**src/rtl/lsu_pkg.sv**
```systemverilog
// Shared definitions for the load/store unit: default widths, state encoding
// and byte-lane select values.
package lsu_pkg;
    localparam int ADDR_W_DEF = 16;
    localparam int DATA_W_DEF = 16;
    localparam int RD_W_DEF   = 4;

    localparam logic [2:0] ST_IDLE    = 3'd0;
    localparam logic [2:0] ST_RD      = 3'd1;
    localparam logic [2:0] ST_RD_WAIT = 3'd2;
    localparam logic [2:0] ST_WR      = 3'd3;
    localparam logic [2:0] ST_RESP    = 3'd4;

    typedef enum logic [2:0] {
        S_IDLE    = ST_IDLE,
        S_RD      = ST_RD,
        S_RD_WAIT = ST_RD_WAIT,
        S_WR      = ST_WR,
        S_RESP    = ST_RESP
    } lsu_state_t;

    localparam logic LANE_LO = 1'b0;
    localparam logic LANE_HI = 1'b1;
endpackage

```
**src/rtl/lsu_byte_lane.sv**
```systemverilog
// Byte-lane datapath: extracts and extends a loaded byte, and merges a store
// byte into the word read back from memory. Little-endian lanes, 16-bit words.
module lsu_byte_lane
    import lsu_pkg::*;
(
    input  logic        is_byte,
    input  logic        is_signed,
    input  logic        addr0,
    input  logic [15:0] word,
    input  logic [7:0]  wbyte,
    output logic [15:0] ext_data,
    output logic [15:0] merged
);
    logic [7:0] lane;

    always_comb begin
        lane = (addr0 == LANE_HI) ? word[15:8] : word[7:0];
        if (is_byte)
            ext_data = {{8{is_signed & lane[7]}}, lane};
        else
            ext_data = word;
        merged = (addr0 == LANE_HI) ? {wbyte, word[7:0]} : {word[15:8], wbyte};
    end
endmodule

```
**src/rtl/load_store_unit.sv**
```systemverilog
// Load/store initiator for a single-port, word-addressed data memory with a
// one-cycle registered read. Byte stores are done as read-modify-write.
module load_store_unit
    import lsu_pkg::*;
#(
    parameter int   ADDR_W     = ADDR_W_DEF,
    parameter int   DATA_W     = DATA_W_DEF,
    parameter int   RD_W       = RD_W_DEF,
    parameter logic BYTE_ST_EN = 1'b1
) (
    input  logic              clk,
    input  logic              rst_n,
    input  logic              req_valid,
    output logic              req_ready,
    input  logic              req_we,
    input  logic              req_byte,
    input  logic              req_signed,
    input  logic [ADDR_W-1:0] req_addr,
    input  logic [DATA_W-1:0] req_wdata,
    input  logic [RD_W-1:0]   req_rd,
    output logic              rsp_valid,
    input  logic              rsp_ready,
    output logic [DATA_W-1:0] rsp_data,
    output logic [RD_W-1:0]   rsp_rd,
    output logic              rsp_load,
    output logic              rsp_err,
    output logic              mem_rd,
    output logic              mem_wr,
    output logic [ADDR_W-1:0] mem_addr,
    output logic [DATA_W-1:0] mem_wdata,
    input  logic [DATA_W-1:0] mem_rdata
);
    lsu_state_t        state;
    logic              we_q;
    logic              byte_q;
    logic              signed_q;
    logic [ADDR_W-1:0] addr_q;
    logic [RD_W-1:0]   rd_q;
    logic [DATA_W-1:0] wbuf;
    logic [DATA_W-1:0] ext_data;
    logic [DATA_W-1:0] merged;
    logic              bad_req;

    lsu_byte_lane u_lane (
        .is_byte   (byte_q),
        .is_signed (signed_q),
        .addr0     (addr_q[0]),
        .word      (mem_rdata),
        .wbyte     (wbuf[7:0]),
        .ext_data  (ext_data),
        .merged    (merged)
    );

    assign mem_addr  = {addr_q[ADDR_W-1:1], 1'b0};
    assign mem_wdata = wbuf;
    // Misaligned word access, or a byte store while RMW is disabled.
    assign bad_req   = (~req_byte & req_addr[0]) | (req_we & req_byte & ~BYTE_ST_EN);

    always_ff @(posedge clk or negedge rst_n) begin
        if (!rst_n) begin
            state     <= S_IDLE;
            req_ready <= 1'b0;
            mem_rd    <= 1'b0;
            mem_wr    <= 1'b0;
            rsp_valid <= 1'b0;
            rsp_data  <= '0;
            rsp_rd    <= '0;
            rsp_load  <= 1'b0;
            rsp_err   <= 1'b0;
            we_q      <= 1'b0;
            byte_q    <= 1'b0;
            signed_q  <= 1'b0;
            addr_q    <= '0;
            rd_q      <= '0;
            wbuf      <= '0;
        end else begin
            case (state)
                S_IDLE: begin
                    req_ready <= 1'b1;
                    if (req_valid && req_ready) begin
                        req_ready <= 1'b0;
                        we_q      <= req_we;
                        byte_q    <= req_byte;
                        signed_q  <= req_signed;
                        addr_q    <= req_addr;
                        rd_q      <= req_rd;
                        wbuf      <= req_wdata;
                        if (bad_req) begin
                            state     <= S_RESP;
                            rsp_valid <= 1'b1;
                            rsp_err   <= 1'b1;
                            rsp_load  <= ~req_we;
                            rsp_rd    <= req_rd;
                            rsp_data  <= '0;
                        end else if (!req_we || req_byte) begin
                            state  <= S_RD;
                            mem_rd <= 1'b1;
                        end else begin
                            state  <= S_WR;
                            mem_wr <= 1'b1;
                        end
                    end
                end
                S_RD: begin
                    mem_rd <= 1'b0;
                    state  <= S_RD_WAIT;
                end
                S_RD_WAIT: begin
                    if (we_q) begin
                        wbuf   <= merged;
                        mem_wr <= 1'b1;
                        state  <= S_WR;
                    end else begin
                        rsp_valid <= 1'b1;
                        rsp_data  <= ext_data;
                        rsp_rd    <= rd_q;
                        rsp_load  <= 1'b1;
                        rsp_err   <= 1'b0;
                        state     <= S_RESP;
                    end
                end
                S_WR: begin
                    mem_wr    <= 1'b0;
                    rsp_valid <= 1'b1;
                    rsp_data  <= '0;
                    rsp_rd    <= rd_q;
                    rsp_load  <= 1'b0;
                    rsp_err   <= 1'b0;
                    state     <= S_RESP;
                end
                S_RESP: begin
                    if (rsp_ready) begin
                        rsp_valid <= 1'b0;
                        rsp_data  <= '0;
                        rsp_rd    <= '0;
                        rsp_load  <= 1'b0;
                        rsp_err   <= 1'b0;
                        req_ready <= 1'b1;
                        state     <= S_IDLE;
                    end
                end
                default: state <= S_IDLE;
            endcase
        end
    end
endmodule

```
**config.mk**
```make
export PLATFORM = asap7
export DESIGN_NAME = load_store_unit
export DESIGN_NICKNAME = d
export VERILOG_FILES = /design/src/rtl/lsu_pkg.sv /design/src/rtl/lsu_byte_lane.sv /design/src/rtl/load_store_unit.sv
export SDC_FILE = /design/constraint.sdc
export NUM_CORES = 1
export LEC_CHECK = 0
export ABC_AREA = 1
export BUFFER_PORTS_ARGS = -buffer_cell BUFx2_ASAP7_75t_R
export CORE_MARGIN = 1
export CORE_UTILIZATION = 50
export CORNER = BC
export CTS_CLUSTER_DIAMETER = 25
export DETAILED_ROUTE_END_ITERATION = 8
export PLACE_DENSITY_LB_ADDON = 0.05
export SLEW_MARGIN = 15
export SYNTH_ARGS = -nofsm -noshare
export SYNTH_HDL_FRONTEND = slang
export SYNTH_SLANG_ARGS = --single-unit
```
**constraint.sdc**
```tcl
# times in ps, capacitances in fF
create_clock -name clk -period 190 [get_ports clk]
set_input_delay 9.5 -clock clk [delete_from_list [all_inputs] [get_ports clk]]
set_output_delay 9.5 -clock clk [all_outputs]
set_load 0.5 [all_outputs]
```
---- Word-level counts from Yosys, hierarchy flattened ----
Cells that the tools add are included.
W data, S select, Z words.
word-level totals
  bits in registers ....................... 68
  word-level logic and storage cells ...... 94
  output and inout port bits .............. 58
  input bits .............................. 59
operators by class
  reductions and logical operators ........ 17
  equal/unequal tests ..................... 13
  bitwise operators ....................... 4
  mux-type cells .......................... 44
operator list
  operator              count
  $mux W16              8
  $pmux W16 S4          1
  $pmux W16 S2          1
  $ne A2 B2 Y1 const B  9
  $mux W1               16
  $mux W4               4
  $pmux W4 S4           1
  $pmux W3 S5           1
  $mux W3               4
  $pmux W1 S4           3
  $reduce_and A5 Y1     2
  $mux W8               1
  $reduce_and A4 Y1     2
  $eq A3 B2 Y1 const B  2
  $reduce_and A2 Y1     3
  $reduce_bool A2 Y1    3
  $pmux W1 S2           2
  $reduce_bool A4 Y1    1
  $eq A3 B1 Y1 const B  1
  $eq A3 B3 Y1 const B  1
  $logic_not A3 Y1      1
  $pmux W1 S3           1
  $reduce_and A3 Y1     1
  $reduce_bool A3 Y1    1
  6 further kinds       8

---- Logic depth before layout (Yosys ltp) ----
Gate-level depths: netlist of run 1.
  word-level depth ........................ 6
  depth in mapped cells ................... 10
  gate-level depth less buffers ........... 8

---- Cells and area by module ----
A second synthesis of run 1 with hierarchy kept.
unflattened totals
  cell total of the unflattened synthesis .. 512
  area, all modules ....................... 67.258 sq um
modules (own cells, without submodules)
  module           times used  sequential area each (sq um)  cells an instance  area each (sq um)
  load_store_unit  1           25.777                        435                59.865
  lsu_byte_lane    1           0.000                         77                 7.392

---- Least setup slack after synthesis of run 1 ----
OpenSTA, ideal clock, no wires.
  kind .................................... flip-flop to flip-flop
  start point ............................. reg state[2]
  end point ............................... reg wbuf[6] (netlist: mem_wdata[6])
  setup time .............................. 15.0 ps
  path buffers ............................ 2
  cell stages (with the launch flop) ...... 10
  data required time ...................... 175.0 ps
  period minus slack after synthesis ...... 202.1 ps
  setup slack ............................. -12.1 ps
  arrival ................................. 187.1 ps
  cell sequence ........................... DFFASRHQNx1 BUFx6f INVx4 NOR2x2 NAND2x2 NOR2x1 AOI21x1 BUFx6f NOR2x2 AOI21x1
on the way
  longest elaborated chain between the ends .. 3
  elaborated cells between the ends (all ways) .. 8
  classes of those cells .................. eq/ne: 4; mux: 1; reduce/logical: 3
ends and longest elaborated chain
  what                                                                 RTL line                RTL
  from (decl)                                                          load_store_unit.sv:33   lsu_state_t state;
  from (signal assigned)                                               load_store_unit.sv:61   state <= S_IDLE;
  from (signal assigned)                                               load_store_unit.sv:89   state <= S_RESP;
  from (signal assigned)                                               load_store_unit.sv:96   state <= S_RD;
  $eq A3 B2 Y1 or $logic_not A3 Y1 (tied branches)                     load_store_unit.sv:77   case (state)
  $ne A2 B2 Y1 (no source line) or $reduce_bool A2 Y1 (tied branches)  -
  $reduce_and A4 Y1 (no source line)                                   -
  to (signal assigned)                                                 load_store_unit.sv:87   wbuf <= req_wdata;
  to (signal assigned)                                                 load_store_unit.sv:110  wbuf <= merged;
  to (decl)                                                            load_store_unit.sv:39   logic [DATA_W-1:0] wbuf;
Several ways; a longest one is shown, not always the timed one.
A chain may end at the register's enable or synchronous reset.

---- Worst setup path after layout of run 1 ----
  start point ............................. reg state[2]
  end point ............................... reg rsp_data[4]
on the way
  longest elaborated chain between the ends .. 3
  elaborated cells between the ends (all ways) .. 11
  classes of those cells .................. eq/ne: 7; mux: 1; reduce/logical: 3
ends and longest elaborated chain
  what                                                                 RTL line                RTL
  $eq A3 B3 Y1 (tied with other cells)                                 load_store_unit.sv:77
  $reduce_bool A4 Y1 (no source line) or $ne A2 B2 Y1 (tied branches)  -
  $reduce_and A5 Y1 (no source line)                                   -
  to (signal assigned)                                                 load_store_unit.sv:115  rsp_data <= ext_data;
  to (decl)                                                            load_store_unit.sv:23   output logic [DATA_W-1:0] rsp_data,
Several ways; a longest one is shown, not always the timed one.

==> results.json, run 1 <==
{
  "root_buffer": "BUFx4",
  "ir_worst_vdd_v": 0.0209,
  "slowest_delay_ps": 49,
  "wl_m3_um": 779,
  "clock_skew_ps": 2.90,
  "powerDensity_nw_per_um2": 44800,
  "firstDrtPassIters": 4,
  "period_share_pct": 102,
  "drt-wirelength-per-cell_um": 1.73,
  "drt_iter0_markers": 82,
  "cts_buffer_depth": 2,
  "die_area_um2": 173,
  "io_pins": 117,
  "synth_ff_type": "DFFASRHQNx1",
  "fp-row-count": 41,
  "path_clk_slew_ps": 17,
  "outcome": "finished, violations left",
  "coreArea_um2": 123,
  "ys_types": 26,
  "hold_depth": 5,
  "layout.cells.most_common": "BUFx2",
  "ant_nets": 0,
  "r2r_cells": 8,
  "syn_inst": 473,
  "crit_path_cell_trace": "BUFx6f > BUFx6f > NAND3x2 > NOR2x1 > NOR3x1 > BUFx6f > NAND3x1 > NAND2x1",
  "drive_above_1_share_pct": 44.4,
  "grt_setup_unrepaired": "true",
  "yosysSeqAreaShare_pct": 41.3,
  "port-buffer-count": 115,
  "setup_viol": 33,
  "cts_tree": "built",
  "grt_pass1_vias": 5055,
  "cp-end-kind": "register",
  "max_slew_margin_pct": 73.4,
  "vias": 5402,
  "path_delay_family": "simple AND/OR/NAND/NOR gates",
  "grt_max_degree": 34,
  "num_antenna_cells": 0,
  "synth_warnings": 1,
  "area_growth_pct": 47.1,
  "grt_pass1_wl_um": 2340,
  "critPathBufInv": 3,
  "h-tree-depth": 3,
  "worst_slack_ps": -3.84,
  "place_inst": 740,
  "wl_um": 1530,
  "initial_core_util_pct": 50.6,
  "final_cell_mix": "BUFx2 (227), INVx1 (73), DFFASRHQNx1 (68), TIEHIx1 (68), AO21x1 (49)",
  "clk_latency_ps": 47,
  "nNetsFinal": 858,
  "path_class": "register to register",
  "fp.dieH_um": 13.2,
  "vias_per_cell": 6.10,
  "setup_tns_ps": -36.6,
  "drc_errors": 0,
  "gp_congestion": 0.542,
  "cts.sinks": 68,
  "drv_slew": 0,
  "dr_wl_m4_um": 122,
  "syn_area_per_cell_um2": 0.132,
  "crit_path_top_delay_cell": "DFFASRHQNx1",
  "fin_cells": 886,
  "hpwlAfterDp_um": 1020,
  "leakage_nw": 49.1,
  "worst_pin_slew_ps": 85.0,
  "fmax_mhz": 5160,
  "synth-seq-cells": 68,
  "crit_path_max_fanout": 6,
  "synth_area_um2": 62.4,
  "m2_length_um": 533,
  "die_x_um": 13.2,
  "worstPathArrival_ps": 227,
  "failed_checks": "negative setup slack",
  "cts-buffers-inserted": 9,
  "required_ps": 223,
  "crit_top_cell": "BUFx6f",
  "startpoint_type": "register",
  "fin_crit_ps": 194,
  "worst-path-stages": 8,
  "cap_violations": 0,
  "hp-class": "input port to register",
  "ys_async_sr_fraction_pct": 100,
  "overflow": 0,
  "grt.total_usage_pct": 10.4,
  "hold_viol_final": 0
}
[tightest hold or removal path: stages]
cell	delay (ps)
BUFx2	11
BUFx2	14
AO21x1	15
OAI21x1	6
AOI21x1	6
[layout make-up]
cell class	count	area (µm²)
flip-flops and latches	68	25.8
well taps	82	2.39
clock buffers	14	1.65
repair buffers	277	22.8
clock inverters	2	0.190
fillers	638	31.4
multi-input cells	292	32.1
inverters	82	3.81
tie cells	69	3.02
[report_power, final]
group | switching, mW | total (mW) | internal, mW | leakage [nW]
Sequential | 0.0986 | 0.950 | 0.851 | 7.69
Combinational | 1.55 | 2.74 | 1.18 | 39.9
Clock | 0.202 | 0.418 | 0.216 | 1.45
[path summary, 6_finish.rpt]
| check | start | endpoint | slack [ps] |
|---|---|---|---|
| max in group asynchronous | rst_n | addr_q[10] | 145 |
| max reg2reg | state[2] | rsp_data[4] | -4 |
| max | state[2] | rsp_data[4] | -4 |
| min | mem_rdata[5] | mem_wdata[5] | 0.8 |
| min reg2reg | mem_rd | mem_rd | 40 |
| min in group asynchronous | rst_n | mem_wr | 11 |
[synthesized netlist by cell type, types with 5 or more instances]
master,number,area [µm²]
AND2x2,8,0.700
AND3x1,17,1.49
AO21x1,49,4.29
AOI21x1,32,3.73
BUFx2,19,1.39
BUFx3,7,0.612
DFFASRHQNx1,68,25.8
INVx1,76,3.32
NAND2x1,48,4.20
NAND2x2,5,0.729
NAND3x1,25,4.01
NOR2x1,47,4.11
NOR2x2,5,0.729
OA21x2,15,1.53
OAI21x1,35,4.08
[stage by stage]
stage	setup slack [ps]	util, %	instance area, µm²	total power, mW	hold WS, ps
2_1_floorplan	-11.9	-	65.6	2.73	-7.40
3_3_place_gp	1.93	62.7	77.2	3.21	23.3
3_5_place_dp	0.686	62.7	77.2	3.23	24.4
4_1_cts	-0.733	70.8	87.2	3.70	0.0337
5_1_grt	-8.33	74.5	91.7	4.25	0.196
6_report	-3.84	74.5	91.7	4.11	0.813
[logic make-up (layout without fill, tap and decap cells)]
logic type	count (synthesis)	after routing	share of synthesized area, %
AO/OA/AOI/OAI	132	132	22.0
AND/OR/NAND/NOR	160	160	26.7
buffers and inverters	111	375	9.82
other	2	69	0.140
flip-flops	68	68	41.3
[state kept, by name, indices dropped and copies added, names as in the netlist]
register,cells
rd_q,4
rsp_valid,1
rsp_load,1
mem_wdata,16
signed_q,1
req_ready,1
we_q,1
state,3
rsp_data,16
mem_rd,1
addr_q,16
byte_q,1
rsp_rd,4
rsp_err,1
mem_wr,1
[metal layers]
layer,up-vias,share of wire [%],GRT usage (%)
M1,2065,-,-
M2,2886,35,22.3
M3,354,51,20.9
M4,97,8.0,2.52
M5,0,6.1,5.44
M6,0,0,0
M7,-,0,0
[repair_timing]
| action | CTS | global route |
|---|---|---|
| resized for setup | 3 | 45 |
| endpoints found under the setup margin | 21 | 42 |
| hold buffers | 110 | 0 |
| hold endpoints to repair | 80 | 0 |
| setup buffers | 0 | 15 |
| cloned | 0 | 5 |
| pin swaps | 0 | 26 |
Note: power is estimated with default switching activity, not from simulation.
==> run 2: changes to the inputs <==
SKIP_CTS_REPAIR_TIMING = 1   (was unset)
==> run 2 against run 1 <==
  * Final area fell by 1.4%
  * Register-to-register slack barely moved
  * The run still ends with negative setup slack unresolved
  * Cell count fell by 0.56%
  * Wire length fell by 2.4%
  * Via count fell by 1.4%
  * Sequential cell count did not move
  * Combinational power fell by 3%
  * First-iteration DRC count fell by 22%
==> results.json, run 2 (synthesis results as in run 1) <==
{
  "place_area_um2": 77.2,
  "initial_core_util_pct": 50.6,
  "failed_checks": "negative setup slack",
  "port-buffer-count": 115,
  "cts_tree": "built",
  "drt_iter0_markers": 64,
  "grt_pass1_wl_um": 2130,
  "slowest_delay_ps": 43,
  "gp_congestion": 0.542,
  "required_ps": 223,
  "multi_input_area_um2": 31.3,
  "cts.sinks": 68,
  "wl_um": 1490,
  "leakage_nw": 48.0,
  "path_class": "register to register",
  "p_total_mw": 4.04,
  "grt.total_usage_pct": 9.46,
  "startpoint_type": "register",
  "grt_max_degree": 34,
  "die_x_um": 13.2,
  "h-tree-depth": 3,
  "max_slew_margin_pct": 73.9,
  "drive_above_1_share_pct": 43.2,
  "grt_pass1_vias": 4465,
  "clock_skew_ps": 3.05,
  "coreArea_um2": 123,
  "critPathBufInv": 5,
  "ant_nets": 0,
  "powerDensity_nw_per_um2": 44700,
  "hold_viol_final": 0,
  "worstPathArrival_ps": 228,
  "hold_depth": 5,
  "outcome": "finished, violations left",
  "setup_viol": 23,
  "crit_path_cell_trace": "BUFx6f > NAND2x2 > BUFx3 > INVx2 > NOR2x2 > INVx2 > NAND3x2 > BUFx3 > OAI21x1 > NAND2x1",
  "r2r_cells": 10,
  "fp-row-count": 41,
  "fmax_mhz": 5150,
  "hpwlAfterDp_um": 1020,
  "crit_path_top_delay_cell": "DFFASRHQNx1",
  "overflow": 0,
  "path_delay_family": "buffers and inverters",
  "root_buffer": "BUFx4",
  "grt_setup_unrepaired": "true",
  "worst_slack_ps": -4.08,
  "period_share_pct": 102,
  "firstDrtPassIters": 4,
  "fin_crit_ps": 194,
  "crit_path_max_fanout": 5,
  "cts_buffer_depth": 2,
  "path_clk_slew_ps": 17,
  "clk_latency_ps": 47,
  "final_cell_mix": "BUFx2 (222), INVx1 (73), DFFASRHQNx1 (68), TIEHIx1 (68), AO21x1 (49)",
  "nFillCells": 645,
  "die_area_um2": 173,
  "nNetsFinal": 853,
  "area_growth_pct": 45.0,
  "stdcell_area_um2": 90.4,
  "fp.dieH_um": 13.2,
  "seq_area_um2": 25.8,
  "ir_worst_vdd_v": 0.0210,
  "cap_violations": 0,
  "drc_errors": 0,
  "worst_pin_slew_ps": 83.5,
  "drv_slew": 0,
  "layout.cells.most_common": "BUFx2",
  "cts-buffers-inserted": 9,
  "hp-class": "input port to register",
  "vias_per_cell": 6.05,
  "cp-end-kind": "register",
  "worst-path-stages": 10,
  "num_antenna_cells": 0,
  "vias": 5329,
  "drt-wirelength-per-cell_um": 1.69,
  "io_pins": 117
}
-- run 2: area by class of cell --
| type | instances | area share, % |
|---|---|---|
| Tie cell | 69 | 3.34 |
| Clock buffer | 14 | 1.82 |
| Timing Repair Buffer | 272 | 24.7 |
| Sequential cell | 68 | 28.5 |
| Multi-Input combinational cell | 292 | 34.7 |
| Clock inverter | 2 | 0.210 |
| Tap cell | 82 | 2.64 |
| Inverter | 82 | 4.16 |
-- run 2: worst paths after layout --
check	startpoint	to	slack, ps
hold reg to reg	mem_rd	mem_rd	40
setup / recovery	state[1]	rsp_data[1]	-4
hold / removal	mem_rdata[4]	mem_wdata[4]	0.8
max in group asynchronous	rst_n	addr_q[11]	144
min in group asynchronous	rst_n	mem_wr	11
setup reg to reg	state[1]	rsp_data[1]	-4
-- run 2: power by group --
part | internal (mW) | switching [mW]
Sequential | 0.851 | 0.0982
Clock | 0.216 | 0.203
Combinational | 1.17 | 1.50
Total | 2.24 | 1.80
-- run 2: per-stage QoR --
step / utilization [%] / instances / hold WS, ps / setup TNS (ps) / setup slack (ps)
4_1_cts: 64.2 / 756 / -27.4 / -22.9 / -2.55
3_5_place_dp: 62.7 / 740 / 24.4 / 0 / 0.686
5_1_grt: 73.4 / 881 / 0.144 / -231 / -10.5
6_report: 73.4 / 881 / 0.834 / -55.2 / -4.08
2_1_floorplan: - / 540 / -7.40 / -29.5 / -11.9
3_3_place_gp: 62.7 / 740 / 23.3 / 0 / 1.93
-- run 2: tightest hold or removal path: stages --
cell and delay, ps:
BUFx2 10, BUFx2 13, AO21x1 15, OAI21x1 6
AOI21x1 6
-- run 2: routing by layer --
metal  routed length, µm  vias to the layer above  global-route usage, %
M2                   522                     2831                   21.2
M6                     0                        0                      0
M7                     0                        -                      0
M4                   129                       87                   2.45
M5                    81                        0                   4.50
M3                   759                      352                   18.5
M1                     -                     2059                      -
==> run 3: changes to the inputs <==
--- a/config.mk
+++ b/config.mk
@@ -9,3 +9,2 @@
 export BUFFER_PORTS_ARGS = -buffer_cell BUFx2_ASAP7_75t_R
-export CORE_MARGIN = 1
 export CORE_UTILIZATION = 50
@@ -14,2 +13,3 @@
 export DETAILED_ROUTE_END_ITERATION = 8
+export GPL_TIMING_DRIVEN = 0
 export PLACE_DENSITY_LB_ADDON = 0.05
==> constraint.sdc (replaced) <==
# times in ps, capacitances in fF
create_clock -name clk -period 190 [get_ports clk]
set_input_delay 38 -clock clk [delete_from_list [all_inputs] [get_ports clk]]
set_output_delay 38 -clock clk [all_outputs]
set_load 0.5 [all_outputs]
==> run 3 against run 2 <==
  * The run still ends with negative setup slack unresolved
  * Maximum frequency increased by 0.81%
  * Hold slack improved by 3.6 ps
  * Die area unchanged
  * Clock skew decreased by 0.38 ps
  * Via count decreased by 12%
  * First-iteration DRC count increased by 64%
  * Critical endpoint is now rsp_data[15]
  * Largest cell class unchanged
==> results.json, run 3 (synthesis results as in run 1) <==
{
  "setup_viol": 25,
  "fp.dieH_um": 13.2,
  "stdcell_area_um2": 82.0,
  "whs_ps": 4.40,
  "seq_area_um2": 25.8,
  "m4_usage_pct": 2.84,
  "cap_violations": 0,
  "worst_slack_ps": -2.53,
  "grt.total_usage_pct": 9.57,
  "die_area_um2": 173,
  "drive_above_1_share_pct": 34.0,
  "grt_setup_unrepaired": "true",
  "fp-row-count": 41,
  "nFillCells": 726,
  "regToRegStartpoint": "state[1]",
  "crit_path_max_fanout": 10,
  "firstDrtPassIters": 3,
  "fmax_mhz": 5190,
  "cp-end-kind": "register",
  "cts.sinks": 68,
  "worstPathArrival_ps": 226,
  "grt-busiest-layer": "M2",
  "hpwlAfterDp_um": 1020,
  "dp_slack_ps": -29.6,
  "powerDensity_nw_per_um2": 47300,
  "io_pins": 117,
  "drc_errors": 0,
  "root_buffer": "BUFx4",
  "place_area_um2": 76.4,
  "p_switching_mw": 1.74,
  "fin_cells": 781,
  "multi_input_area_um2": 30.9,
  "required_ps": 223,
  "grt_max_degree": 69,
  "nNetsFinal": 754,
  "period_share_pct": 101,
  "clock_skew_ps": 2.67,
  "path_clk_slew_ps": 17,
  "m2_usage_pct": 21.4,
  "outcome": "finished, violations left",
  "overflow": 0,
  "hold_viol_final": 0,
  "path_class": "register to register",
  "cts-buffers-inserted": 9,
  "worst_pin_slew_ps": 232,
  "grt_pass1_wl_um": 2130,
  "clk_latency_ps": 47,
  "die_x_um": 13.2,
  "wl_um": 1350,
  "vias_per_cell": 6.02,
  "coreArea_um2": 123,
  "num_antenna_cells": 0,
  "gp_congestion": 0.547,
  "p_int_mw": 2.14,
  "leakage_nw": 42.7,
  "combPwrFrac_pct": 65.5,
  "layout.cells.most_common": "BUFx2",
  "hold_start": "req_wdata[5]",
  "clkPwrFrac_pct": 10.3,
  "ant_nets": 0,
  "ir_worst_vdd_v": 0.0193,
  "grtUsagem3_pct": 18.0,
  "drv_slew": 0,
  "h-tree-depth": 3,
  "drt_iter0_markers": 105,
  "vias": 4700,
  "hp-class": "input port to register",
  "r2r_slack_ps": -3,
  "failed_checks": "negative setup slack",
  "grt_pass1_vias": 4508,
  "cts_buffer_depth": 2,
  "area_growth_pct": 31.4,
  "wl_m3_um": 647,
  "final_cell_mix": "BUFx2 (127), INVx1 (74), DFFASRHQNx1 (68), TIEHIx1 (68), AO21x1 (49)",
  "fin_crit_ps": 193,
  "p_total_mw": 3.88,
  "port-buffer-count": 115,
  "startpoint_type": "register",
  "pwr-share-seq_pct": 24.2,
  "cts_tree": "built",
  "dr_wl_m4_um": 107,
  "switching_share_pct": 44.8,
  "max_slew_margin_pct": 27.6,
  "m2_length_um": 506,
  "initial_core_util_pct": 50.6,
  "drt-wirelength-per-cell_um": 1.73,
  "place_inst": 737,
  "startpoint": "state[1]"
}
[run 3: cell types whose count changed in the layout (fill, tap and decap cells not counted), sizes merged]
cell	before	now
BUF	286	185
INV	84	85
[run 3: final timing paths]
kind | cells past startpoint | endpoint
max | 8 | rsp_data[15]
max in group asynchronous | 1 | rd_q[3]
max reg2reg | 8 | rsp_data[15]
min reg2reg | 1 | mem_rd
min | 3 | mem_wdata[5]
min in group asynchronous | 1 | mem_wdata[11]
[run 3: metrics by stage]
stage               util (%)  TNS [ps]
floorplan                  -     -29.5
global placement        62.1      -449
detailed placement      62.1      -505
CTS                     63.5      -639
global route            66.6      -201
finish                  66.6     -36.8
[run 3: final cells by class]
type,instances,area share (%)
buffer,28,3.91
inverter,82,4.63
clock buffer,12,1.83
multi-input combinational,292,37.6
sequential,68,31.5
tie,69,3.68
tap,82,2.92
timing repair buffer,145,13.6
clock inverter,3,0.285
[run 3: power groups by stage]
stage               clock (mW)  sequential (mW)  combinational, mW
floorplan                    0            0.944               1.78
global placement             0            0.952               2.19
detailed placement           0            0.955               2.21
CTS                      0.405            0.940               2.22
global route             0.422            0.949               2.67
finish                   0.400            0.938               2.54
[run 3: layer usage]
layer / part of all wire, % / up-vias
M1: - / 1861
M2: 38 / 2479
M3: 48 / 269
M4: 7.9 / 91
M5: 6.5 / 0
M6: 0 / 0
M7: 0 / -
[run 3: worst max-delay path, stage by stage, from the launching register on]
cell and delay, ps:
DFFASRHQNx1 44, BUFx6f 17, BUFx6f 14, NOR2x2 14, NOR2x1 18, NOR3x1 23
BUFx6f 24, NAND3x1 11, NAND2x1 11
